File: config.mk
export PLATFORM = ihp-sg13g2
export DESIGN_NAME = srambank_arb2
export DESIGN_NICKNAME = d
export VERILOG_FILES = /design/src/rtl/srambank_pkg.sv /design/src/rtl/rr_arb2.sv /design/src/rtl/srambank_arb2.sv
export SDC_FILE = /design/constraint.sdc
export NUM_CORES = 1
export LEC_CHECK = 0
export BUFFER_PORTS_ARGS = -buffer_cell sg13g2_buf_1
export CAP_MARGIN = 0
export CORE_ASPECT_RATIO = 1.25
export CORE_UTILIZATION = 37
export DETAILED_ROUTE_END_ITERATION = 10
export GPL_ROUTABILITY_DRIVEN = 0
export PLACE_DENSITY = 0.95
export SLEW_MARGIN = 25
export SYNTH_ARGS = -nofsm -noshare
export SYNTH_HDL_FRONTEND = slang
export SYNTH_SLANG_ARGS = --single-unit
File: constraint.sdc
create_clock -name clk -period 1.85 [get_ports clk]
set_clock_uncertainty 0.05 [all_clocks]
set_input_delay 0.185 -clock clk [delete_from_list [all_inputs] [get_ports clk]]
set_output_delay 0.185 -clock clk [all_outputs]
set_load 0.01 [all_outputs]
File: src/rtl/srambank_pkg.sv
// rtl/srambank_pkg.sv - shared widths, depth and FSM state type for the SRAM bank arbiter
package srambank_pkg;

    localparam int DEF_ADDR_W = 10;
    localparam int DEF_DATA_W = 40;
    localparam int DEPTH      = 1 << DEF_ADDR_W;

    typedef enum logic {
        ST_INIT = 1'b0,
        ST_RUN  = 1'b1
    } state_e;

endpackage

File: src/rtl/rr_arb2.sv
// rtl/rr_arb2.sv - two-way round-robin arbiter with pointer update
module rr_arb2 (
    input  logic       en,
    input  logic [1:0] req,
    input  logic       ptr,
    output logic [1:0] grant,
    output logic       ptr_nxt
);

    // Grant one requester; the pointer always moves to the port that lost or did not ask
    always_comb begin
        grant   = 2'b00;
        ptr_nxt = ptr;
        if (en) begin
            case (req)
                2'b01: begin
                    grant   = 2'b01;
                    ptr_nxt = 1'b1;
                end
                2'b10: begin
                    grant   = 2'b10;
                    ptr_nxt = 1'b0;
                end
                2'b11: begin
                    if (ptr == 1'b0) begin
                        grant   = 2'b01;
                        ptr_nxt = 1'b1;
                    end else begin
                        grant   = 2'b10;
                        ptr_nxt = 1'b0;
                    end
                end
                default: begin
                    grant   = 2'b00;
                    ptr_nxt = ptr;
                end
            endcase
        end
    end

endmodule

File: src/rtl/srambank_arb2.sv
// rtl/srambank_arb2.sv - clears an external SRAM bank, then arbitrates two requesters onto it
module srambank_arb2
    import srambank_pkg::*;
#(
    parameter int ADDR_W = DEF_ADDR_W,
    parameter int DATA_W = DEF_DATA_W
) (
    input  logic              clk,
    input  logic              reset,

    input  logic              p0_req,
    input  logic              p0_we,
    input  logic [ADDR_W-1:0] p0_addr,
    input  logic [DATA_W-1:0] p0_wd,
    output logic              p0_ready,
    output logic              p0_rvalid,
    output logic [DATA_W-1:0] p0_rdata,

    input  logic              p1_req,
    input  logic              p1_we,
    input  logic [ADDR_W-1:0] p1_addr,
    input  logic [DATA_W-1:0] p1_wd,
    output logic              p1_ready,
    output logic              p1_rvalid,
    output logic [DATA_W-1:0] p1_rdata,

    output logic [ADDR_W-1:0] sram_addr,
    output logic [DATA_W-1:0] sram_wd,
    output logic              sram_banksel,
    output logic              sram_read,
    output logic              sram_write,
    input  logic [DATA_W-1:0] sram_dataout,

    output logic              init_done
);

    localparam logic [ADDR_W-1:0] LAST_ADDR = {ADDR_W{1'b1}};

    state_e            state_q, state_d;
    logic [ADDR_W-1:0] init_cnt_q, init_cnt_d;
    logic              ptr_q, ptr_d;
    logic              p0_rvalid_q, p0_rvalid_d;
    logic              p1_rvalid_q, p1_rvalid_d;
    logic              init_done_q, init_done_d;

    logic [1:0]        grant;
    logic              ptr_nxt;

    rr_arb2 u_arb (
        .en      (state_q == ST_RUN),
        .req     ({p1_req, p0_req}),
        .ptr     (ptr_q),
        .grant   (grant),
        .ptr_nxt (ptr_nxt)
    );

    assign p0_ready  = grant[0];
    assign p1_ready  = grant[1];
    assign p0_rdata  = sram_dataout;
    assign p1_rdata  = sram_dataout;
    assign p0_rvalid = p0_rvalid_q;
    assign p1_rvalid = p1_rvalid_q;
    assign init_done = init_done_q;

    // Next-state: walk the clear counter in INIT, track arbitration pointer and read pulses in RUN
    always_comb begin
        state_d     = state_q;
        init_cnt_d  = init_cnt_q;
        ptr_d       = ptr_q;
        p0_rvalid_d = 1'b0;
        p1_rvalid_d = 1'b0;
        init_done_d = init_done_q;
        case (state_q)
            ST_INIT: begin
                init_cnt_d = init_cnt_q + 1'b1;
                if (init_cnt_q == LAST_ADDR) begin
                    state_d     = ST_RUN;
                    init_done_d = 1'b1;
                end
            end
            ST_RUN: begin
                ptr_d       = ptr_nxt;
                p0_rvalid_d = grant[0] & ~p0_we;
                p1_rvalid_d = grant[1] & ~p1_we;
            end
            default: begin
                state_d = ST_INIT;
            end
        endcase
    end

    // SRAM port mux: clear writes during INIT, otherwise the granted requester or idle
    always_comb begin
        sram_addr    = '0;
        sram_wd      = '0;
        sram_banksel = 1'b0;
        sram_read    = 1'b0;
        sram_write   = 1'b0;
        if (state_q == ST_INIT) begin
            sram_addr    = init_cnt_q;
            sram_banksel = 1'b1;
            sram_write   = 1'b1;
        end else if (grant[0]) begin
            sram_addr    = p0_addr;
            sram_wd      = p0_wd;
            sram_banksel = 1'b1;
            sram_write   = p0_we;
            sram_read    = ~p0_we;
        end else if (grant[1]) begin
            sram_addr    = p1_addr;
            sram_wd      = p1_wd;
            sram_banksel = 1'b1;
            sram_write   = p1_we;
            sram_read    = ~p1_we;
        end
    end

    // FSM and registered status; reset abandons any access in flight and restarts the clear
    always_ff @(posedge clk or posedge reset) begin
        if (reset) begin
            state_q     <= ST_INIT;
            init_cnt_q  <= '0;
            ptr_q       <= 1'b0;
            p0_rvalid_q <= 1'b0;
            p1_rvalid_q <= 1'b0;
            init_done_q <= 1'b0;
        end else begin
            state_q     <= state_d;
            init_cnt_q  <= init_cnt_d;
            ptr_q       <= ptr_d;
            p0_rvalid_q <= p0_rvalid_d;
            p1_rvalid_q <= p1_rvalid_d;
            init_done_q <= init_done_d;
        end
    end

endmodule

==> results_dict.tcl, run 1 <==
set metrics [dict create \
    status "completed" \
    clk_path_buf_depth 2 \
    wl_metal3_um 4300 \
    overflow 0 \
    core_um2 8570 \
    dp_hpwl_um 9680 \
    htree_num_levels 2 \
    slew_headroom 0.912 \
    path_class "flip-flop to output pin" \
    avgSynthCellArea_um2 10.1 \
    taps 0 \
    wl_um 11200 \
    initial_core_util 0.385 \
    slew_violations 0 \
    clk_latency_ps 190 \
    setup_viol 0 \
    wl_metal2_um 6240 \
    ctsResizeCount 0 \
    synthesis.nets 472 \
    total_power_mw 0.694 \
    final_hold_viol_count 0 \
    grt_pass1_vias 2343 \
    drtPass1Iterations 4 \
    end_kind "output pin" \
    synth-simple-area-share 0.304 \
    dp_worst_setup_slack_ps 523 \
    post-cts-setup-buffer-count 0 \
    min_path_type "input port to flip-flop" \
    rows 27 \
    period_share 0.823 \
    yosysWarnings 1 \
    antenna_found_initial 0 \
    holdWs_ps 123 \
    final_core_util 0.470 \
    cts_root_buf "buf_4" \
    syn_area_um2 3300 \
    synth_largest_area_cell "dfrbpq_1" \
    die_h_um 141 \
    clk_pin_slew_ps 30 \
    grtUsageTotal 0.0887 \
    die-area_um2 16800 \
    ys_top_cells_by_count "87 x buf_1, 75 x nand3_1, 47 x inv_1" \
    finalWorstSetupSlack_ps 327 \
    diodes 0 \
    vias 2349 \
    timing.fmax_mhz 657 \
    grt_pass1_wl_um 16600 \
    drv_fanout 0 \
    portBuffers 163 \
    synth_most_common_cell "buf_1" \
    synthTopCellsByArea "dfrbpq_1 22%, nand3_1 21%, buf_1 19%" \
    path_max_fanout 8 \
    synth.distinct_cells 21 \
    yosysSeqAreaShare 0.222 \
    drive_gt1_frac 0.0235 \
    ant_nets 0 \
    cts_made_buffers 5 \
    synth_flop_cell "dfrbpq_1" \
    worst_ep_arrival_time_ps 1290 \
    metal4_wirelength_um 609 \
    period_minus_slack_ps 1520 \
    tightest_slew_ps 222 \
    grt_setup_unrepaired "false" \
    cts-hold-fix-buffers 0 \
    routedWlPerCell_um 26.2 \
    fill_cells 551 \
    cp_data_required_time_ps 1620 \
    num_io_pins 284 \
    synth_comb_area_leader "buffers and inverters" \
    clock-sinks 15 \
    area_delta_synth_final_pct 22.0 \
    dieWidth_um 120 \
    setup_tns_ps 0 \
    netlist.area_leader.share 0.222 \
    drtIter0Drc 157 \
    post_drt_via_cell_ratio 5.51 \
    start_kind "flip-flop" \
    ys_ff_latch 15 \
    grt_max_degree 9 \
    synth_xor_area_frac 0.0439 \
    synthMuxAreaShare 0 \
    p_per_area_nw_per_um2 172 \
    tritoncts "done" \
    synth_cells 326 \
    p_leak_nw 297 \
    maxCapViolCount 0 \
    synth_compound_gate_area_share 0.121 \
    irDropWorstVdd_v 0.00121 \
    post-route-drc-count 0 \
    final_nets 573 \
]
[cells in the final DEF, fill, tap and decap left out, types with 2 or more instances in the layout]
cell / count
buf_4: 5
buf_2: 3
nor4_1: 2
xor2_1: 3
inv_1: 48
nand3b_1: 2
buf_1: 191
dfrbpq_1: 15
and2_1: 4
nand2_1: 13
nand4_1: 4
nand3_1: 75
nand2b_1: 4
xnor2_1: 7
o21ai_1: 44
[where the power goes]
group          internal [mW]  switching, mW
Clock                  0.100         0.0764
Combinational         0.0425         0.0440
Sequential             0.430       0.000451
[worst paths after layout]
kind                                        from                   endpoint  slack (ps)  depth (start not counted)
setup / recovery               state_q$_DFF_PP0_                sram_wd[14]         330                          6
hold / removal                             p0_we        p0_rvalid$_DFF_PP0_         120                          2
setup reg to reg               state_q$_DFF_PP0_          ptr_q$_DFFE_PP0P_         700                          5
hold reg to reg            init_done$_DFFE_PP0P_      init_done$_DFFE_PP0P_         240                          2
max in group asynchronous                  reset  init_cnt_q[2]$_DFFE_PP0N_        1150                          3
min in group asynchronous                  reset        p1_rvalid$_DFF_PP0_         320                          2
[cell type report]
cell class,count,area [um^2],share of cell area
multi-input cells,164,1550,0.384
repair buffers,194,1410,0.351
flip-flops and latches,15,735,0.182
inverters,47,256,0.0635
clock buffers,5,72.6,0.0180
clock inverters,1,5.44,0.00135
[registers in the layout, summed over array words and instances (netlist names)]
register	cells
init_cnt_q	10
init_done	1
p0_rvalid	1
p1_rvalid	1
ptr_q	1
state_q	1
[metrics by stage]
step	instances	area, um^2
finish	426	4030
global route	426	4030
CTS	426	4030
detailed placement	420	3950
global placement	420	3950
floorplan	326	3300
[routing by layer]
layer	share of wire	vias up	GRT usage
Metal5	0.000090	-	0
Metal3	0.39	102	0.115
Metal1	-	1189	-
Metal4	0.055	2	0.0168
Metal2	0.56	1056	0.239
[worst max-delay path, cell delays in order, from the launching register on]
cell and delay [ps]:
dfrbpq_1 270, and2_1 190, nand2_2 110, buf_1 130, buf_1 160, o21ai_1 130, buf_1 120
[kinds of logic after synthesis]
family	after synthesis
compound gates	44
xor+xnor	10
simple gates	110
flops	15
buf+inv	147
(Power assumes the default switching activity.)
==> run 2, diff against run 1 <==
--- a/config.mk
+++ b/config.mk
@@ -8,10 +8,10 @@
 export BUFFER_PORTS_ARGS = -buffer_cell sg13g2_buf_1
 export CAP_MARGIN = 0
 export CORE_ASPECT_RATIO = 1.25
-export CORE_UTILIZATION = 37
+export CORE_UTILIZATION = 31
 export DETAILED_ROUTE_END_ITERATION = 10
 export GPL_ROUTABILITY_DRIVEN = 0
-export PLACE_DENSITY = 0.95
+export PLACE_DENSITY = 0.9
 export SLEW_MARGIN = 25
 export SYNTH_ARGS = -nofsm -noshare
 export SYNTH_HDL_FRONTEND = slang
==> constraint.sdc (replaced) <==
create_clock -name clk -period 1.4 [get_ports clk]
set_clock_uncertainty 0.05 [all_clocks]
set_input_delay 0.14 -clock clk [delete_from_list [all_inputs] [get_ports clk]]
set_output_delay 0.14 -clock clk [all_outputs]
set_load 0.01 [all_outputs]
==> results_dict.tcl, run 2 (synthesized netlist as in run 1, its figures left out) <==
set metrics [dict create \
    routedWlPerCell_um 26.9 \
    min_from "p0_we" \
    slew_violations 0 \
    critPathTopFamily "buffers and inverters" \
    p_leak_nw 402 \
    grt_pass1_vias 2349 \
    drtIter0Drc 95 \
    grt_max_degree 9 \
    grtUsageTotal 0.0795 \
    irDropWorstVdd_v 0.00150 \
    clock-sinks 15 \
    period_minus_slack_ps 1300 \
    cpPeakStageDelay_ps 190 \
    regArea_um2 735 \
    hold_depth 2 \
    grt_pass1_wl_um 16800 \
    final_nets 573 \
    num_io_pins 284 \
    die-area_um2 19200 \
    clk_pin_slew_ps 40 \
    finalWorstSetupSlack_ps 105 \
    cts_root_buf "buf_4" \
    wl_um 11500 \
    top_register "init_cnt_q" \
    antenna_found_initial 0 \
    path_class "flip-flop to output pin" \
    clk_latency_ps 190 \
    clock_power_share 0.258 \
    drv_fanout 0 \
    taps 0 \
    p_per_area_nw_per_um2 226 \
    post-cts-setup-buffer-count 0 \
    maxCapViolCount 0 \
    dp_worst_setup_slack_ps 206 \
    diodes 0 \
    setup_tns_ps 0 \
    post_drt_via_cell_ratio 5.48 \
    cpMostUsedCell "buf_1" \
    largest_reg_flops 10 \
    status "completed" \
    min_path_type "input port to flip-flop" \
    r2r_end "init_cnt_q[8]$_DFFE_PP0N_" \
    switching_power_mw 0.167 \
    crit_buf_inv 3 \
    worst_ep_arrival_time_ps 1110 \
    setup_viol 0 \
    rows 30 \
    tightest_slew_ps 222 \
    die_h_um 150 \
    comb_power_share 0.127 \
    multi_input_area_um2 1560 \
    drtPass1Iterations 4 \
    post-route-drc-count 0 \
    fill_cells 715 \
    vias 2336 \
    cp_data_required_time_ps 1210 \
    timing.fmax_mhz 772 \
    period_share 0.925 \
    cp_slowest_cell "dfrbpq_1" \
    ant_nets 0 \
    dieWidth_um 127 \
    core_um2 10400 \
    reg2reg_slack_ps 370 \
    cts_made_buffers 5 \
    final_common_cell "buf_1" \
    internal-power_mw 0.758 \
    r2r_start "init_cnt_q[1]$_DFFE_PP0N_" \
    drive_gt1_frac 0.0446 \
    p_sw_frac 0.180 \
    start_kind "flip-flop" \
    slew_headroom 0.912 \
    portBuffers 163 \
    final_hold_viol_count 0 \
    area_delta_synth_final_pct 24.1 \
    path_max_fanout 8 \
    end_kind "output pin" \
    crit_chain "and2_1 -> buf_1 -> buf_1 -> nand3_1 -> nand3_1 -> buf_1" \
    initial_core_util 0.318 \
    hold_end "p0_rvalid$_DFF_PP0_" \
    overflow 0 \
    layout_common_cells "184 x buf_1, 75 x nand3_1, 48 x inv_1" \
    tritoncts "done" \
    seqPwrFrac 0.615 \
    clk_path_buf_depth 2 \
    grt_setup_unrepaired "false" \
    htree_num_levels 2 \
    dp_hpwl_um 9960 \
    reg2regPathDepth 3 \
]
run 2: cell types whose count changed in the layout (fill, tap and decap cells not counted):
cell / before / now
buf_2: 3 / 6
buf_8: 0 / 3
nand2b_2: 0 / 1
and2_2: 0 / 1
buf_4: 5 / 6
nand2b_1: 4 / 3
buf_1: 191 / 184
and2_1: 4 / 3
run 2: cell type report:
class                           count  share of cell area
Timing Repair Buffer              194               0.360
Multi-Input combinational cell    164               0.380
Inverter                           47              0.0624
Sequential cell                    15               0.179
Clock inverter                      1             0.00133
Clock buffer                        5              0.0177
run 2: metal layers:
metal / routed length, um / track usage
Metal3: 4160 / 0.0977
Metal4: 745 / 0.0168
Metal5: 0 / 0
Metal2: 6560 / 0.221
run 2: worst max-delay path by stage:
| stage | start | endpoint | slack, ps | cells after the start |
|---|---|---|---|---|
| 2_1_floorplan | state_q$_DFF_PP0_ | sram_wd[31] | 510 | 6 |
| 3_3_place_gp | p0_req | sram_wd[14] | 270 | 7 |
| 3_5_place_dp | p0_req | sram_wd[36] | 210 | 7 |
| 4_1_cts | ptr_q$_DFFE_PP0P_ | sram_wd[36] | 20 | 6 |
| 5_1_grt | ptr_q$_DFFE_PP0P_ | sram_wd[17] | 8 | 6 |
| 6_report | state_q$_DFF_PP0_ | sram_addr[7] | 100 | 6 |
run 2: through the flow:
stage | hold WS, ps | cells | instance area [um^2] | power [mW] | utilization
after floorplan | 146 | 326 | 3300 | 0.683 | -
after global routing | 84.9 | 426 | 4100 | 0.967 | 0.394
final | 73.6 | 426 | 4100 | 0.925 | 0.394
after global placement | 222 | 420 | 4010 | 0.686 | 0.386
after detailed placement | 221 | 420 | 4010 | 0.690 | 0.386
after CTS | 70.6 | 426 | 4090 | 0.928 | 0.393
run 2: timing repair:
| action | in CTS | in global routing |
|---|---|---|
| setup endpoints to repair | 0 | 31 |
| resized for setup | 0 | 5 |
| hold buffers | 0 | 0 |
run 2: power by group through the flow:
stage / Sequential, mW / Combinational (mW) / Clock [mW]
after floorplan: 0.574 / 0.108 / 0
after global placement: 0.575 / 0.111 / 0
after detailed placement: 0.575 / 0.115 / 0
after CTS: 0.569 / 0.116 / 0.243
after global routing: 0.569 / 0.132 / 0.267
final: 0.569 / 0.117 / 0.239
